The PDK used here is IHP SG13G2 with a modified .lib file: the timing, capacitance and power values were changed, while the .lef, .gds and wire RC files are unchanged. All results below are for the modified .lib, and differ from what the original PDK gives.

<file path="src/rtl/seg7_pkg.sv">
// ============================================================================
// seg7_pkg : shared constants for the 7-segment scan driver
// Revision : 1.0
// ============================================================================
`default_nettype none

package seg7_pkg;

    // All segments dark, active-low
    localparam logic [6:0] SEG7_OFF = 7'h7F;

    // Active-high gfedcba patterns for hex digits 0..F
    localparam logic [6:0] SEG7_HEX [16] = '{
        7'h3F, 7'h06, 7'h5B, 7'h4F, 7'h66, 7'h6D, 7'h7D, 7'h07,
        7'h7F, 7'h6F, 7'h77, 7'h7C, 7'h39, 7'h5E, 7'h79, 7'h71
    };

    // Width of a digit index register for an n-digit display
    function automatic int seg7_idx_w(input int n);
        return (n > 1) ? $clog2(n) : 1;
    endfunction

endpackage

`default_nettype wire

</file>
<file path="src/rtl/seg7_hex_decode.sv">
// ============================================================================
// seg7_hex_decode : hex nibble to active-low gfedcba segment pattern
// Revision : 1.0
// ============================================================================
`default_nettype none

module seg7_hex_decode
    import seg7_pkg::*;
(
    input  logic [3:0] nibble_i,
    output logic [6:0] seg_n_o
);

    assign seg_n_o = ~SEG7_HEX[nibble_i];

endmodule

`default_nettype wire

</file>
<file path="src/rtl/seg7_scan_driver.sv">
// ============================================================================
// seg7_scan_driver : time-multiplexed N-digit 7-segment driver with blanking,
//                    leading-zero suppression and optional blink (SEG7_BLINK_EN)
// Revision : 1.0
// ============================================================================
`default_nettype none

module seg7_scan_driver
    import seg7_pkg::*;
#(
    parameter int N_DIGITS   = 4,
    parameter int SCAN_DIV   = 50000,
    parameter int BLINK_LOG2 = 24
) (
    input  logic                  clk,
    input  logic                  rst,
    input  logic                  load,
    input  logic [4*N_DIGITS-1:0] digits,
    input  logic [N_DIGITS-1:0]   points,
    input  logic [N_DIGITS-1:0]   blank,
    input  logic                  lz_en,
`ifdef SEG7_BLINK_EN
    input  logic [N_DIGITS-1:0]   blink,
`endif
    output logic [6:0]            seg_n,
    output logic                  dp_n,
    output logic [N_DIGITS-1:0]   an_n
);

    localparam int PW = $clog2(SCAN_DIV);
    localparam int IW = seg7_idx_w(N_DIGITS);

    logic [PW-1:0]         presc_q;
    logic [IW-1:0]         idx_q;
    logic [4*N_DIGITS-1:0] digits_q;
    logic [N_DIGITS-1:0]   points_q;
    logic [N_DIGITS-1:0]   blank_q;

    logic                  tc;
    logic [3:0]            sel_nib;
    logic [6:0]            dec_seg_n;
    logic [N_DIGITS-1:0]   lz_mask;
    logic                  upper_zero;
    logic                  force_dark;
    logic [6:0]            seg_d;
    logic                  dp_d;
    logic [N_DIGITS-1:0]   an_d;

    assign tc      = (presc_q == PW'(SCAN_DIV - 1));
    assign sel_nib = digits_q[{idx_q, 2'b00} +: 4];

    seg7_hex_decode u_dec (
        .nibble_i (sel_nib),
        .seg_n_o  (dec_seg_n)
    );

`ifdef SEG7_BLINK_EN
    logic [N_DIGITS-1:0]   blink_q;
    logic [BLINK_LOG2-1:0] blink_cnt_q;

    always_ff @(posedge clk) begin
        if (rst) begin
            blink_q     <= '0;
            blink_cnt_q <= '0;
        end else begin
            blink_cnt_q <= blink_cnt_q + 1'b1;
            if (load) begin
                blink_q <= blink;
            end
        end
    end

    assign force_dark = blank_q[idx_q] | (blink_q[idx_q] & blink_cnt_q[BLINK_LOG2-1]);
`else
    assign force_dark = blank_q[idx_q];
`endif

    // Digit k is a leading zero when it and every more significant nibble are zero
    always_comb begin
        upper_zero = 1'b1;
        lz_mask    = '0;
        for (int k = N_DIGITS - 1; k >= 1; k--) begin
            upper_zero = upper_zero & (digits_q[4*k +: 4] == 4'h0);
            lz_mask[k] = upper_zero;
        end
    end

    always_comb begin
        an_d  = ~(N_DIGITS'(1) << idx_q);
        seg_d = dec_seg_n;
        dp_d  = ~points_q[idx_q];
        if (force_dark) begin
            seg_d = SEG7_OFF;
            dp_d  = 1'b1;
        end else if (lz_en && lz_mask[idx_q]) begin
            seg_d = SEG7_OFF;
        end
        // One dark cycle on every slot change keeps the old digit from ghosting
        if (tc) begin
            an_d  = '1;
            seg_d = SEG7_OFF;
            dp_d  = 1'b1;
        end
    end

    always_ff @(posedge clk) begin
        if (rst) begin
            presc_q  <= '0;
            idx_q    <= '0;
            digits_q <= '0;
            points_q <= '0;
            blank_q  <= '1;
            seg_n    <= SEG7_OFF;
            dp_n     <= 1'b1;
            an_n     <= '1;
        end else begin
            if (tc) begin
                presc_q <= '0;
                idx_q   <= (idx_q == IW'(N_DIGITS - 1)) ? '0 : idx_q + 1'b1;
            end else begin
                presc_q <= presc_q + 1'b1;
            end
            if (load) begin
                digits_q <= digits;
                points_q <= points;
                blank_q  <= blank;
            end
            seg_n <= seg_d;
            dp_n  <= dp_d;
            an_n  <= an_d;
        end
    end

endmodule

`default_nettype wire

</file>
<file path="config.mk">
export PLATFORM = ihp-sg13g2
export DESIGN_NAME = seg7_scan_driver
export DESIGN_NICKNAME = d
export VERILOG_FILES = /design/src/rtl/seg7_pkg.sv /design/src/rtl/seg7_hex_decode.sv /design/src/rtl/seg7_scan_driver.sv
export SDC_FILE = /design/constraint.sdc
export NUM_CORES = 1
export LEC_CHECK = 0
export ABC_AREA = 1
export BUFFER_PORTS_ARGS = -buffer_cell sg13g2_buf_2
export CAP_MARGIN = 20
export CORE_ASPECT_RATIO = 1.25
export CORE_MARGIN = 20
export CORE_UTILIZATION = 33
export CTS_CLUSTER_DIAMETER = 40
export DETAILED_ROUTE_END_ITERATION = 10
export GPL_TIMING_DRIVEN = 0
export LIB_FILES = /design/modified/sg13g2_stdcell_typ_1p20V_25C.lib
export PLACE_DENSITY = 0.51
export SKIP_CTS_REPAIR_TIMING = 1
export SLEW_MARGIN = 20
export SYNTH_ARGS = -nofsm -noshare
export SYNTH_HDL_FRONTEND = slang
export SYNTH_SLANG_ARGS = --single-unit
</file>
<file path="constraint.sdc">
create_clock -name clk -period 3.15 [get_ports clk]
set_clock_uncertainty 0.05 [all_clocks]
set_input_delay 0.1575 -clock clk [delete_from_list [all_inputs] [get_ports clk]]
set_output_delay 0.1575 -clock clk [all_outputs]
set_load 0.01 [all_outputs]
</file>
<file path="ihp-sg13g2_excerpts/config.mk">
# Some lines of ihp-sg13g2/config.mk
# A value set with ?= is a default, which the design's own settings replace.
export DONT_USE_CELLS += \
sg13g2_lgcp_1 \
sg13g2_sighold \
sg13g2_slgcp_1 \
sg13g2_dfrbp_2
export IO_PLACER_V ?= Metal2
export IO_PLACER_H ?= Metal3
export CORE_MARGIN ?= 17.5
export PLACE_DENSITY ?= 0.65
export MIN_ROUTING_LAYER    ?= Metal2
export MAX_ROUTING_LAYER    ?= Metal5
</file>
<file path="ihp-sg13g2_excerpts/tech.lef">
# Some lines of ihp-sg13g2/lef/sg13g2_tech.lef
LAYER Metal1
  TYPE ROUTING ;
  DIRECTION HORIZONTAL ;
  PITCH 0.42 ;
  WIDTH 0.16 ;
END Metal1
LAYER Metal2
  TYPE ROUTING ;
  DIRECTION VERTICAL ;
  PITCH 0.48 ;
  WIDTH 0.20 ;
END Metal2
LAYER Metal3
  TYPE ROUTING ;
  DIRECTION HORIZONTAL ;
  PITCH 0.42 ;
  WIDTH 0.20 ;
END Metal3
LAYER Metal4
  TYPE ROUTING ;
  DIRECTION VERTICAL ;
  PITCH 0.48 ;
  WIDTH 0.20 ;
END Metal4
LAYER Metal5
  TYPE ROUTING ;
  DIRECTION HORIZONTAL ;
  PITCH 0.42 ;
  WIDTH 0.20 ;
END Metal5
# Some lines of ihp-sg13g2/lef/sg13g2_stdcell.lef
SITE CoreSite
  CLASS CORE ;
  SIZE 0.48 BY 3.78 ;
END CoreSite
</file>
<file path="ihp-sg13g2_excerpts/setRC.tcl">
# Some lines of ihp-sg13g2/setRC.tcl
# kohm/um and pF/um, for estimates until the routed wires are extracted.
set_layer_rc -layer Metal2 -resistance 2.53519E-03 -capacitance 1.69121E-04
set_layer_rc -layer Metal3 -resistance 1.54329E-03 -capacitance 1.82832E-04
set_layer_rc -layer Metal4 -resistance 6.31424E-04 -capacitance 1.66454E-04
set_layer_rc -layer Metal5 -resistance 6.84051E-04 -capacitance 8.57431E-05
set_wire_rc -signal -resistance 2.07259E-03 -capacitance 1.73072E-04
set_wire_rc -clock -resistance 2.48603E-03 -capacitance 1.44812E-04
</file>
<file path="ihp-sg13g2_excerpts/modified/cells.lib">
/* Modified .lib (not the original IHP SG13G2 values) */
/* An excerpt, not the whole library; the values are the modified ones that the flow read. Cells:
   for some kinds of gate, the type with the most instances after synthesis of the first run. Some
   cells of the worst setup path after layout of the first run are included. Delay tables are given
   for some arcs of that path, cut to the rows and columns near its slews and loads. Further tables
   are examples, with their first few index points only. Other cells, attributes and tables are
   omitted. */
/* /design/modified/sg13g2_stdcell_typ_1p20V_25C.lib (modified) */
library (sg13g2_stdcell_typ_1p20V_25C) {
  delay_model : table_lookup;
  capacitive_load_unit (1,pf);
  leakage_power_unit : "1pW";
  time_unit : "1ns";
  voltage_unit : "1V";
  input_threshold_pct_fall : 50;
  input_threshold_pct_rise : 50;
  nom_voltage : 1.2;
  output_threshold_pct_fall : 50;
  output_threshold_pct_rise : 50;
  slew_lower_threshold_pct_fall : 20;
  slew_lower_threshold_pct_rise : 20;
  slew_upper_threshold_pct_fall : 80;
  slew_upper_threshold_pct_rise : 80;
  power_lut_template (POWER_7x7ds1) {
    variable_1 : input_transition_time;
    variable_2 : total_output_net_capacitance;
  }
  lu_table_template (TIMING_DELAY_7x7ds1) {
    variable_1 : input_net_transition;
    variable_2 : total_output_net_capacitance;
  }
  power_lut_template (passive_POWER_7x1ds1) {
    variable_1 : input_transition_time;
  }
  cell (sg13g2_a21o_1) {
    area : 12.7008;
    cell_leakage_power : 72.8162;
    pin (X) {
      direction : "output";
      function : "((A1*A2)+B1)";
      max_capacitance : 0.3;
      timing () {
        related_pin : "A1";
        timing_sense : positive_unate;
        timing_type : combinational;
        cell_rise (TIMING_DELAY_7x7ds1) {
          index_1 ("0.0186, 0.0966");
          index_2 ("0.001, 0.0234, 0.039");
          values ( \
            "0.104192, 0.195383, 0.25216", \
            "0.150469, 0.241822, 0.298572" \
          );
        }
      }
    }
    pin (A1) {
      direction : "input";
      capacitance : 0.00250017;
    }
    pin (A2) {
      direction : "input";
      capacitance : 0.00258275;
    }
    pin (B1) {
      direction : "input";
      capacitance : 0.0024211;
    }
  }
  cell (sg13g2_buf_1) {
    area : 7.2576;
    cell_leakage_power : 54.0553;
    pin (X) {
      direction : "output";
      function : "A";
      max_capacitance : 0.3;
    }
    pin (A) {
      direction : "input";
      capacitance : 0.00162964;
    }
  }
  cell (sg13g2_buf_8) {
    area : 23.5872;
    pin (X) {
      direction : "output";
      function : "A";
      max_capacitance : 2.4;
      timing () {
        related_pin : "A";
        timing_sense : positive_unate;
        timing_type : combinational;
        cell_fall (TIMING_DELAY_7x7ds1) {
          index_1 ("0.0966, 0.174, 0.3294");
          index_2 ("0.001, 0.1872, 0.312");
          values ( \
            "0.0841663, 0.140239, 0.170292", \
            "0.104947, 0.162837, 0.192903", \
            "0.134966, 0.196962, 0.227079" \
          );
        }
      }
    }
    pin (A) {
      direction : "input";
      capacitance : 0.00616736;
    }
  }
  cell (sg13g2_dfrbpq_1) {
    area : 48.9888;
    cell_leakage_power : 234.837;
    pin (Q) {
      direction : "output";
      function : "IQ";
      max_capacitance : 0.3;
      timing () {
        related_pin : "CLK";
        timing_sense : non_unate;
        timing_type : rising_edge;
        cell_rise (TIMING_DELAY_7x7ds1) {
          index_1 ("0.0186, 0.0966, 0.174");
          index_2 ("0.001, 0.0234");
          values ( \
            "0.148496, 0.210478", \
            "0.184189, 0.246717", \
            "0.208574, 0.270987" \
          );
        }
      }
    }
    pin (CLK) {
      direction : "input";
      capacitance : 0.00232653;
      internal_power () {
        rise_power (passive_POWER_7x1ds1) {
          index_1 ("0.0186, 0.0966, 0.174");
          values ( \
            "0.00883744, 0.0085284, 0.00854952" \
          );
        }
      }
    }
    pin (D) {
      direction : "input";
      capacitance : 0.00119248;
    }
    pin (RESET_B) {
      direction : "input";
      capacitance : 0.00427279;
    }
    ff (IQ,IQN) {
      clear : "RESET_B'";
      clocked_on : "CLK";
      next_state : "D";
    }
  }
  cell (sg13g2_inv_1) {
    area : 5.4432;
    cell_leakage_power : 52.2927;
    pin (Y) {
      direction : "output";
      function : "!(A)";
      max_capacitance : 0.3;
      internal_power () {
        related_pin : "A";
        rise_power (POWER_7x7ds1) {
          index_1 ("0.0186, 0.0966, 0.174");
          index_2 ("0.001, 0.0234");
          values ( \
            "0.00179168, 0.00230399", \
            "0.00179115, 0.0020188", \
            "0.00200765, 0.00195308" \
          );
        }
      }
    }
    pin (A) {
      direction : "input";
      capacitance : 0.00209324;
    }
  }
  cell (sg13g2_inv_4) {
    area : 10.8864;
    pin (Y) {
      direction : "output";
      function : "!(A)";
      max_capacitance : 1.2;
      timing () {
        related_pin : "A";
        timing_sense : negative_unate;
        timing_type : combinational;
        cell_fall (TIMING_DELAY_7x7ds1) {
          index_1 ("0.0186, 0.0966");
          index_2 ("0.001, 0.0936, 0.156");
          values ( \
            "0.0118732, 0.0526434, 0.0780684", \
            "0.0233456, 0.0859042, 0.113563" \
          );
        }
      }
    }
    pin (A) {
      direction : "input";
      capacitance : 0.0081914;
    }
  }
  cell (sg13g2_nand2_1) {
    area : 7.2576;
    cell_leakage_power : 51.9972;
    pin (Y) {
      direction : "output";
      function : "!(A*B)";
      max_capacitance : 0.3;
      timing () {
        related_pin : "A";
        timing_sense : negative_unate;
        timing_type : combinational;
        cell_fall (TIMING_DELAY_7x7ds1) {
          index_1 ("0.0186, 0.0966, 0.174");
          index_2 ("0.001, 0.0234");
          values ( \
            "0.0250239, 0.103038", \
            "0.0439329, 0.137447", \
            "0.0545913, 0.166994" \
          );
        }
      }
      internal_power () {
        related_pin : "B";
        rise_power (POWER_7x7ds1) {
          index_1 ("0.0186, 0.0966");
          index_2 ("0.001, 0.0234");
          values ( \
            "0.00128516, 0.00138236", \
            "0.00118465, 0.00129268" \
          );
        }
      }
    }
    pin (A) {
      direction : "input";
      capacitance : 0.00277049;
    }
    pin (B) {
      direction : "input";
      capacitance : 0.002859;
    }
  }
  cell (sg13g2_nor3_1) {
    area : 9.072;
    cell_leakage_power : 40.8862;
    pin (Y) {
      direction : "output";
      function : "!(A+B+C)";
      max_capacitance : 0.3;
      timing () {
        related_pin : "C";
        timing_sense : negative_unate;
        timing_type : combinational;
        cell_rise (TIMING_DELAY_7x7ds1) {
          index_1 ("0.0186, 0.0966");
          index_2 ("0.001, 0.0234");
          values ( \
            "0.0665137, 0.309643", \
            "0.0967129, 0.345237" \
          );
        }
      }
    }
    pin (A) {
      direction : "input";
      capacitance : 0.00322175;
    }
    pin (B) {
      direction : "input";
      capacitance : 0.00323382;
    }
    pin (C) {
      direction : "input";
      capacitance : 0.00310167;
    }
  }
  cell (sg13g2_o21ai_1) {
    area : 9.072;
    cell_leakage_power : 97.5128;
    pin (Y) {
      direction : "output";
      function : "!((A1+A2)*B1)";
      max_capacitance : 0.3;
      timing () {
        related_pin : "A1";
        timing_sense : negative_unate;
        timing_type : combinational;
        cell_rise (TIMING_DELAY_7x7ds1) {
          index_1 ("0.0186, 0.0966");
          index_2 ("0.001, 0.0234, 0.039");
          values ( \
            "0.0681783, 0.2281, 0.337604", \
            "0.0972553, 0.261153, 0.370945" \
          );
        }
      }
    }
    pin (A1) {
      direction : "input";
      capacitance : 0.00357384;
    }
    pin (A2) {
      direction : "input";
      capacitance : 0.00354104;
    }
    pin (B1) {
      direction : "input";
      capacitance : 0.00340221;
    }
  }
  cell (sg13g2_tiehi) {
    area : 7.2576;
    cell_leakage_power : 29.6137;
    pin (L_HI) {
      direction : "output";
      function : "1";
    }
  }
  cell (sg13g2_xnor2_1) {
    area : 14.5152;
    cell_leakage_power : 161.657;
    pin (Y) {
      direction : "output";
      function : "!(A^B)";
      max_capacitance : 0.3;
      timing () {
        related_pin : "A";
        timing_sense : non_unate;
        timing_type : combinational;
        cell_rise (TIMING_DELAY_7x7ds1) {
          index_1 ("0.0186, 0.0966");
          index_2 ("0.001, 0.0234, 0.039");
          values ( \
            "0.0652753, 0.223698, 0.331616", \
            "0.0983254, 0.2623, 0.370655" \
          );
        }
      }
    }
    pin (A) {
      direction : "input";
      capacitance : 0.00466609;
    }
    pin (B) {
      direction : "input";
      capacitance : 0.0042233;
    }
  }
}
</file>
# results with the modified .lib
# Use of the excerpt's cells after synthesis of the first run
synth_cells_by_type:
  columns: ["lib_cell", "count", "total_area_um2"]
  rows:
  - ["inv_1", 87, 473.6]
  - ["nand2_1", 73, 529.8]
  - ["dfrbpq_1", 54, 2645.4]
  - ["o21ai_1", 27, 244.9]
  - ["a21o_1", 12, 152.4]
  - ["buf_1", 7, 50.8]
  - ["nor3_1", 2, 18.1]
  - ["buf_8", 1, 23.6]
  - ["xnor2_1", 1, 14.5]
  - ["inv_4", 1, 10.9]
  - ["tiehi", 1, 7.3]
  - ["other types (7)", 91, 834.6]
  - ["total", 357, 5005.9]

# Slew, load and delay along the final worst setup path of the first run
# Extracted parasitics: loads include the wires, and delays are computed at the effective capacitance, not at the whole load.
layout_launch:
  kind: "flip-flop to flip-flop"
  launch_clock_arrival_ns: 0.1833
layout_arcs:
  columns: ["lib_cell", "pins", "edges", "wire_delay_in_ns", "input_slew_ns", "fanout", "output_load_pF", "cell_delay_ns"]
  rows:
  - ["dfrbpq_1", "CLK -> Q", "rise -> rise", 0.0000, 0.0396, 3, 0.0109, 0.1854]
  - ["nand3_1", "B -> Y", "rise -> fall", 0.0001, 0.0507, 3, 0.0128, 0.1136]
  - ["inv_2", "A -> Y", "fall -> rise", 0.0002, 0.1059, 2, 0.0066, 0.0339]
  - ["nand2_1", "A -> Y", "rise -> fall", 0.0000, 0.0263, 4, 0.0142, 0.0736]
  - ["inv_1", "A -> Y", "fall -> rise", 0.0001, 0.0759, 1, 0.0034, 0.0316]
  - ["nand2_1", "A -> Y", "rise -> fall", 0.0000, 0.0241, 2, 0.0084, 0.0526]
  - ["nor3_1", "C -> Y", "fall -> rise", 0.0000, 0.0484, 1, 0.0048, 0.1202]
  - ["nand4_1", "A -> Y", "rise -> fall", 0.0000, 0.1218, 3, 0.0136, 0.1633]
  - ["nand2_1", "A -> Y", "fall -> rise", 0.0003, 0.1547, 2, 0.0127, 0.0874]
  - ["inv_4", "A -> Y", "rise -> fall", 0.0002, 0.0701, 3, 0.0137, 0.0270]
  - ["buf_1", "A -> X", "fall -> fall", 0.0001, 0.0179, 8, 0.0404, 0.1217]
  - ["buf_8", "A -> X", "fall -> fall", 0.0009, 0.1090, 3, 0.0156, 0.0919]
  - ["buf_1", "A -> X", "fall -> fall", 0.0000, 0.0207, 8, 0.0370, 0.1166]
  - ["nand3_1", "A -> Y", "fall -> rise", 0.0004, 0.1004, 1, 0.0026, 0.0463]
  - ["inv_1", "A -> Y", "rise -> fall", 0.0000, 0.0474, 1, 0.0022, 0.0223]
layout_path_end:
  arrival_ns: 1.4731
  t_required_ns: 3.1858
  path_slack_ns: 1.7127

# results with the modified .lib
==> results.ini, run 1 <==
[outcome]
status = complete, no violations

[cells_and_area]
layout_common_cells = 87 x inv_1, 73 x nand2_1, 54 x dfrbpq_1, 54 x tiehi, 47 x nand3_1
drive_gt1_share_pct = 11.9
final_cell_area_um2 = 5970
nets = 497
fill_cells = 984
area_growth_pct = 19.2
final_cells = 469
final_common_cell = inv_1
insertedDiodeCount = 0

[yosys]
synth_area_leader_cell = dfrbpq_1
netlist_area_um2 = 5010
ys_ff_latch = 54
syn_avg_cell_area_um2 = 14.0
yosysWarningCount = 1
syn_inst = 357
ys.flop_type = dfrbpq_1
synth-seq-area-share_pct = 52.8
synth_top_area_share_pct = 52.8
synthTopCellsByArea = dfrbpq_1 53%, nand2_1 11%, inv_1 9.5%
synth_cell_types = 18

[timing]
min_period_ns = 1.44
setup_viol = 0
setup_ws_ns = 1.71
drv_slew = 0
worstMarginPinSlew_ns = 0.167
fmax_mhz = 696
hold_viol = 0
rsz0062_at_grt = no
period_share_pct = 45.6
fin_setup_tns_ns = 0
relSlewSlack_pct = 93.4
drv_fanout = 0

[global_route]
antenna_found_initial = 0
grt_max_degree = 9
grt_use_total_pct = 4.82
grt-ovfl-total = 0
grt_first_pass_wirelength_um = 14200
grt_pass1_vias = 2376

[route]
drt_iter0_markers = 84
dr_wl_metal4_um = 231
wl_metal3_um = 3620
avgRoutedWirePerCell_um = 18.5
vias = 2282
antenna_left = 0
drc_errors = 0
firstDrtPassIters = 4
drt_wl_total_um = 8690
drt-metal2-wl_um = 4830
avgViaCountPerCell = 4.87

[placed_design]
io_buffers = 38
placedCellCount = 458
place_area_um2 = 5810
place_congestion = 0.495
pre_cts_slack_ns = 1.67
hpwl_um = 7020

[worst_setup_path]
critical_path_required_ns = 3.19
start_kind = flop
path_class = flop to flop
cp.arrival_ns = 1.47
setup.worst_path.end_class = flop
path_max_fanout = 8

[clock_tree]
clock_latency_ns = 0.19
clock_path_buffers = 2
clk_pin_slew_ns = 0.04
numClockSinks = 54
cts_tree = done
cts_buffers = 9
cts_root_buf = buf_4
htreeDepth = 3

[pwr]
finalPower_mw = 1.12
switching_power_uw = 190
p_int_uw = 925
seqPwrFrac_pct = 67.6
irDropWorstVdd_mv = 3.10
combPwrFrac_pct = 7.8
swShare_pct = 17.0
clockPowerShare_pct = 24.6
leakage_nw = 281
powerDensity_nw_per_um2 = 187

[floorplanning]
dieArea_um2 = 26700
num_io_pins = 40
die_w_um = 150
fp.coreArea_um2 = 14500
tap_cells = 0
fp-row-count = 35
die_h_um = 178
start_util_pct = 34.4

[run]
drv_cap = 0

[worst_hold_path]
hold_class = input pin to flop

[power groups by stage]
stage                     registers (mW)  logic (mW)  clock network (mW)
after global routing               0.755       0.102               0.313
final                              0.754      0.0870               0.275
after detailed placement           0.762      0.0877                   0
after global placement             0.762      0.0839                   0
after CTS                          0.754      0.0880               0.289
after floorplan                    0.761      0.0530                   0
[synthesized netlist by cell type, types with 2 or more instances]
master     n
nand3_1   47
inv_2      5
nand4_1    7
nand2_1   73
a21o_1    12
dfrbpq_1  54
nor3_1     2
o21ai_1   27
nand2b_1  29
inv_1     87
buf_1      7
[per-layer routing]
layer   track usage, %  share of wire (%)
Metal2            12.5                 56
Metal3            7.35                 42
Metal4               0                2.7
Metal5               0                  0
[metrics by stage]
stage,utilization (%),hold slack [ns]
floorplan,-,0.205
global placement,39.4,0.216
detailed placement,39.9,0.218
CTS,41.0,0.0680
global route,41.0,0.0576
finish,41.0,0.0803
[cell families (layout without fill, tap and decap cells)]
family	after synthesis	count (layout)	synth area share, %
XOR/XNOR	1	1	0.290
flip-flops	54	54	52.8
AND/OR/NAND/NOR	159	159	26.5
AO/OA/AOI/OAI	41	41	8.34
other	1	54	0.145
buffers and inverters	101	160	11.9
[worst max-delay path: stages, from the launching register on]
cell	delay, ns
dfrbpq_1	0.19
nand3_1	0.11
inv_2	0.03
nand2_1	0.07
inv_1	0.03
nand2_1	0.05
nor3_1	0.12
nand4_1	0.16
nand2_1	0.09
inv_4	0.03
buf_1	0.12
buf_8	0.09
buf_1	0.12
nand3_1	0.05
inv_1	0.02
[flip-flops by register name, indices dropped and copies added (netlist names)]
register and flops:
digits_q 16, presc_q 16, seg_n 7, an_n 4
blank_q 4, points_q 4, idx_q 2, dp_n 1
[path summary, 6_finish.rpt]
path	startpoint	slack, ns	to	cells after the start
worst min register to register	blank_q[1]	0.23	blank_q[1]	2
worst max register to register	presc_q[0]	1.71	presc_q[9]	14
worst max-delay path	presc_q[0]	1.71	presc_q[9]	14
worst min-delay path	blank[2]	0.08	blank_q[2]	3
[final cells by class]
type                            count  area, µm²  share of cell area [%]
Sequential cell                    54       2650                    44.3
Buffer                              8       74.4                    1.25
Multi-Input combinational cell    201       1760                    29.5
Inverter                           93        521                    8.73
Tie cell                           54        392                    6.57
Timing Repair Buffer               48        417                    6.99
Clock buffer                       11        160                    2.68
(Power assumes the default switching activity.)
==> run 2, diff against run 1 <==
==> constraint.sdc (replaced) <==
create_clock -name clk -period 1.34 [get_ports clk]
set_clock_uncertainty 0.05 [all_clocks]
set_input_delay 0.067 -clock clk [delete_from_list [all_inputs] [get_ports clk]]
set_output_delay 0.067 -clock clk [all_outputs]
set_load 0.01 [all_outputs]
# results with the modified .lib
==> results.ini, run 2 (synthesized netlist as in run 1, its figures left out) <==
[cells_and_area]
nets = 511  ; +2.8%
final_common_cell = inv_1
layout_common_cells = 87 x inv_1, 70 x nand2_1, 54 x tiehi
top_regs = digits_q (16), presc_q (16), seg_n (7)
final_cells = 483  ; +3.0%
area_growth_pct = 22.9
drive_gt1_share_pct = 13.7  ; +1.7 points
insertedDiodeCount = 0  ; unchanged

[floorplanning]
dieArea_um2 = 26700  ; unchanged
die_h_um = 178  ; unchanged
die_w_um = 150  ; unchanged
tap_cells = 0  ; unchanged
fp-row-count = 35  ; unchanged
fp.coreArea_um2 = 14500  ; unchanged
num_io_pins = 40  ; unchanged
start_util_pct = 34.4  ; unchanged

[worst_setup_path]
path_common_cell = nand2_2
critical_path_required_ns = 1.35  ; -1.84 ns
reg2reg_slack_ns = 0.13  ; -1.58 ns
regToRegEndpoint = seg_n[4]
path_class = flop to flop
cpPeakStageDelay_ns = 0.19  ; about the same
critical_path_buf_inv_count = 7  ; unchanged
worstSetupPathDepth = 16  ; +2
cp.arrival_ns = 1.23  ; -0.24 ns
cp_cell_sequence = nand3_1, inv_2, nand2_2, inv_1, nand2_2, nor3_2, nand4_1, buf_2, nand2_2, inv_4, buf_4, nand2b_1, inv_1, nand2_1, inv_2, o21ai_1
startpoint = presc_q[0]
setup.worst_path.end_class = flop
start_kind = flop
path_max_fanout = 8  ; unchanged
crit_family = simple AND/OR/NAND/NOR gates
critPathCapture = seg_n[4]
crit_slowest_cell = dfrbpq_1
reg2reg_from = presc_q[0]
worstRegToRegCells = 16  ; +2

[clock_tree]
clock_path_buffers = 2  ; unchanged
htreeDepth = 3  ; unchanged
clk_pin_slew_ns = 0.04  ; about the same
clock_latency_ns = 0.18  ; about the same
cts_tree = done
cts_root_buf = buf_4
cts_buffers = 9  ; unchanged
numClockSinks = 54  ; unchanged

[pwr]
finalPower_mw = 2.64  ; +140%
leakage_nw = 277  ; -1.7%
irDropWorstVdd_mv = 7.20  ; +130%
powerDensity_nw_per_um2 = 429  ; +130%

[route]
wl_metal3_um = 3700  ; +2.2%
drt_iter0_markers = 115  ; +37%
antenna_left = 0  ; unchanged
avgRoutedWirePerCell_um = 18.3  ; -1.0%
vias = 2342  ; +2.6%
dr_wl_metal4_um = 145  ; -37%
drt-metal2-wl_um = 5010  ; +3.6%
firstDrtPassIters = 4  ; unchanged
drt_wl_total_um = 8850  ; +1.9%
drc_errors = 0  ; unchanged
avgViaCountPerCell = 4.85  ; -0.35%

[timing]
relSlewSlack_pct = 93.2  ; -0.11 points
period_share_pct = 90.5  ; +45 points
fmax_mhz = 825  ; +19%
min_period_ns = 1.21  ; -0.225 ns
hold_viol = 0  ; unchanged
setup_viol = 0  ; unchanged
drv_slew = 0  ; unchanged
fin_setup_tns_ns = 0  ; unchanged
drv_fanout = 0  ; unchanged
worstMarginPinSlew_ns = 0.169  ; +0.00277 ns
setup_ws_ns = 0.128  ; -1.58 ns

[worst_hold_path]
hold_class = input pin to flop

[global_route]
grt_first_pass_wirelength_um = 14200  ; unchanged
grt-ovfl-total = 0  ; unchanged
grt_max_degree = 9  ; unchanged
grt_pass1_vias = 2376  ; unchanged
grt_use_total_pct = 4.82  ; unchanged
antenna_found_initial = 0  ; unchanged

[placed_design]
hpwl_um = 7020  ; unchanged
io_buffers = 38  ; unchanged
placedCellCount = 458  ; unchanged
pre_cts_slack_ns = -0.138  ; -1.81 ns
place_congestion = 0.495  ; unchanged

[run]
drv_cap = 0  ; unchanged

[outcome]
status = complete, no violations

-- run 2: changes by cell type in the layout (fill, tap and decap cells not counted), sizes merged --
| cell | change |
|---|---|
| buf | +9 |
| dlygate4sd3 | +5 |
-- run 2: how the worst min path moves through the flow --
stage | slack (ns) | to | startpoint | depth (start not counted)
floorplan | 0.12 | blank_q[3] | blank[3] | 2
global placement | 0.18 | blank_q[2] | blank[2] | 3
detailed placement | 0.18 | blank_q[1] | blank[1] | 3
CTS | -0.02 | blank_q[1] | blank[1] | 3
global route | 0.002 | digits_q[14] | digits[14] | 4
finish | 0.01 | digits_q[3] | digits[3] | 4
-- run 2: layout make-up --
class / count / area [µm²]
Clock buffer: 11 / 160
Inverter: 93 / 521
Fill cell: 975 / 8390
Buffer: 8 / 74.4
Multi-Input combinational cell: 201 / 1780
Sequential cell: 54 / 2650
Timing Repair Buffer: 62 / 584
Tie cell: 54 / 392
-- run 2: power by group --
group          total [mW]  internal [mW]  switching [mW]
logic               0.220         0.0968           0.123
clock network       0.644          0.335           0.309
registers            1.77           1.76          0.0162
-- run 2: per-stage QoR --
step                      util, %  instance area [µm²]  hold slack [ns]
final                        42.3                 6150           0.0150
after global routing         42.3                 6150          0.00155
after CTS                    41.0                 5970          -0.0225
after detailed placement     39.9                 5810            0.181
after global placement       39.4                 5740            0.178
after floorplan                 -                 5390            0.120
-- run 2: routing by layer --
metal | global-route usage, % | vias to the layer above | part of all wire [%]
Metal3 | 7.35 | 25 | 42
Metal4 | 0 | 0 | 1.6
Metal5 | 0 | - | 0
Metal2 | 12.5 | 980 | 57
Metal1 | - | 1337 | -
-- run 2: worst min-delay path, stage by stage --
cell      delay (ns)
buf_2           0.05
nand2b_1        0.06
nand3_1         0.03
inv_1           0.02
==> run 3, diff against run 2 <==
--- a/config.mk
+++ b/config.mk
@@ -8,6 +8,8 @@
 export ABC_AREA = 1
 export BUFFER_PORTS_ARGS = -buffer_cell sg13g2_buf_2
 export CAP_MARGIN = 20
+export CELL_PAD_IN_SITES_DETAIL_PLACEMENT = 1
+export CELL_PAD_IN_SITES_GLOBAL_PLACEMENT = 2
 export CORE_ASPECT_RATIO = 1.25
 export CORE_MARGIN = 20
 export CORE_UTILIZATION = 33
@@ -15,9 +17,8 @@
 export DETAILED_ROUTE_END_ITERATION = 10
 export GPL_TIMING_DRIVEN = 0
 export LIB_FILES = /design/modified/sg13g2_stdcell_typ_1p20V_25C.lib
-export PLACE_DENSITY = 0.51
+export PLACE_DENSITY = 0.75
 export SKIP_CTS_REPAIR_TIMING = 1
-export SLEW_MARGIN = 20
 export SYNTH_ARGS = -nofsm -noshare
 export SYNTH_HDL_FRONTEND = slang
 export SYNTH_SLANG_ARGS = --single-unit
# results with the modified .lib
==> results.ini, run 3 (synthesized netlist as in run 1, its figures left out) <==
[outcome]
status = complete, no violations

[placed_design]
hpwl_um = 7690  ; +9.5%
place_congestion = 0.490  ; -0.99%
pre_cts_slack_ns = -0.196  ; -0.0582 ns
placedCellCount = 458  ; unchanged
place_area_um2 = 5810  ; unchanged
io_buffers = 38  ; unchanged

[floorplanning]
die_h_um = 178  ; unchanged
tap_cells = 0  ; unchanged
num_io_pins = 40  ; unchanged
start_util_pct = 34.4  ; unchanged
fp.coreArea_um2 = 14500  ; unchanged
die_w_um = 150  ; unchanged
dieArea_um2 = 26700  ; unchanged
fp-row-count = 35  ; unchanged

[pwr]
irDropWorstVdd_mv = 5.00  ; -31%
combPwrFrac_pct = 8.6  ; +0.3 points
seqPwrFrac_pct = 66.9  ; -0.3 points
p_int_mw = 2.19  ; about the same
swShare_pct = 17.4  ; +0.36 points
clockPowerShare_pct = 24.5  ; about the same
switching_power_uw = 460  ; +2.6%
leakage_nw = 258  ; -6.7%
powerDensity_nw_per_um2 = 430  ; +0.21%

[route]
dr_wl_metal4_um = 100  ; -31%
wl_metal3_um = 3880  ; +4.8%
avgRoutedWirePerCell_um = 20.3  ; +11%
top_layer_used = Metal4
avgViaCountPerCell = 4.91  ; +1.3%
drt_iter0_markers = 96  ; -17%
antenna_left = 0  ; unchanged
drt-metal2-wl_um = 5830  ; +16%
vias = 2377  ; +1.5%
firstDrtPassIters = 4  ; unchanged
drt_wl_total_um = 9810  ; +11%
drc_errors = 0  ; unchanged

[global_route]
grt_use_total_pct = 5.16  ; +0.34 points
antenna_found_initial = 0  ; unchanged
grt_first_pass_wirelength_um = 15300  ; +8.0%
grt_max_degree = 9  ; unchanged
grt-ovfl-total = 0  ; unchanged
grt_pass1_vias = 2457  ; +3.4%

[clock_tree]
clock_path_buffers = 2  ; unchanged
clock_latency_ns = 0.18  ; about the same
cts_tree = done
htreeDepth = 3  ; unchanged
cts_root_buf = buf_4
numClockSinks = 54  ; unchanged
clk_pin_slew_ns = 0.04  ; about the same
cts_buffers = 9  ; unchanged

[worst_hold_path]
min-delay-start = digits[14]
hold_class = input pin to flop

[worst_setup_path]
crit_family = simple AND/OR/NAND/NOR gates
crit_slowest_cell = dfrbpq_2
setup.worst_path.end_class = flop
critical_path_required_ns = 1.37  ; +0.02 ns
reg2reg_from = presc_q[1]
critical_path_buf_inv_count = 5  ; -2
path_max_fanout = 3  ; -5
cpPeakStageDelay_ns = 0.18  ; about the same
cp_cell_sequence = nand3_1, inv_2, nand2_2, inv_1, nand2_2, nor3_2, nand4_1, buf_2, buf_1, nand2b_2, xnor2_1, nand2_1, inv_1
start_kind = flop
cp.arrival_ns = 1.29  ; +0.06 ns
startpoint = presc_q[1]
path_class = flop to flop

[timing]
drv_slew = 0  ; unchanged
setup_ws_ns = 0.0872  ; -0.0407 ns
setup_viol = 0  ; unchanged
relSlewSlack_pct = 92.7  ; -0.51 points
fmax_mhz = 798  ; -3.2%
drv_fanout = 0  ; unchanged
min_period_ns = 1.25  ; +0.0407 ns
period_share_pct = 93.5  ; +3.0 points
fin_setup_tns_ns = 0  ; unchanged
hold_viol = 0  ; unchanged
worstMarginPinSlew_ns = 0.182  ; +0.0128 ns

[cells_and_area]
insertedDiodeCount = 0  ; unchanged
final_cells = 484  ; +0.21%
layout_common_cells = 87 x inv_1, 70 x nand2_1, 54 x tiehi
final_common_cell = inv_1
drive_gt1_share_pct = 13.8  ; +0.18 points
multi_input_area_um2 = 1780  ; +0.31%
area_growth_pct = 23.3
nets = 512  ; +0.20%
regArea_um2 = 2650  ; +0.14%
final_cell_area_um2 = 6170  ; +0.27%
fill_cells = 1088  ; +12%
top_regs = digits_q (16), presc_q (16), seg_n (7)

[run]
drv_cap = 0  ; unchanged

## run 3: cell count changes in the layout (fill, tap and decap cells not counted), sizes merged
cell  before  now
buf       76   77
## run 3: worst min-delay path, delay by kind of cell
kind | cells | cell delay, ns
buffers and inverters | 2 | 0.07
AND/OR/NAND/NOR | 2 | 0.09
## run 3: path summary, 6_finish.rpt
| check | endpoint | slack (ns) | cells past startpoint |
|---|---|---|---|
| max | idx_q[1] | 0.09 | 13 |
| min | digits_q[14] | 0.01 | 4 |
| max reg2reg | idx_q[1] | 0.09 | 13 |
| min reg2reg | blank_q[3] | 0.23 | 2 |
## run 3: area by class of cell
| class | instances | area share [%] |
|---|---|---|
| flip-flops and latches | 54 | 43.0 |
| multi-input cells | 201 | 28.9 |
| repair buffers | 63 | 9.53 |
| inverters | 93 | 8.50 |
| tie cells | 54 | 6.35 |
| clock buffers | 11 | 2.59 |
| plain buffers | 8 | 1.21 |
## run 3: layer usage
metal / global-route usage [%] / vias up
Metal1: - / 1334
Metal5: 0 / -
Metal4: 0 / 0
Metal3: 7.54 / 18
Metal2: 13.8 / 1025
## run 3: through the flow
step | util [%] | hold WS [ns] | power (mW)
finish | 42.4 | 0.0147 | 2.65
global route | 42.4 | 0.00653 | 2.78
CTS | 41.0 | -0.0226 | 2.67
detailed placement | 39.9 | 0.179 | 2.00
global placement | 39.4 | 0.173 | 1.99
floorplan | - | 0.120 | 1.91
## run 3: power by group through the flow
stage	combinational [mW]	clock (mW)	sequential [mW]
floorplan	0.124	0	1.79
global placement	0.198	0	1.79
detailed placement	0.212	0	1.79
CTS	0.213	0.682	1.77
global route	0.263	0.741	1.78
finish	0.228	0.648	1.77
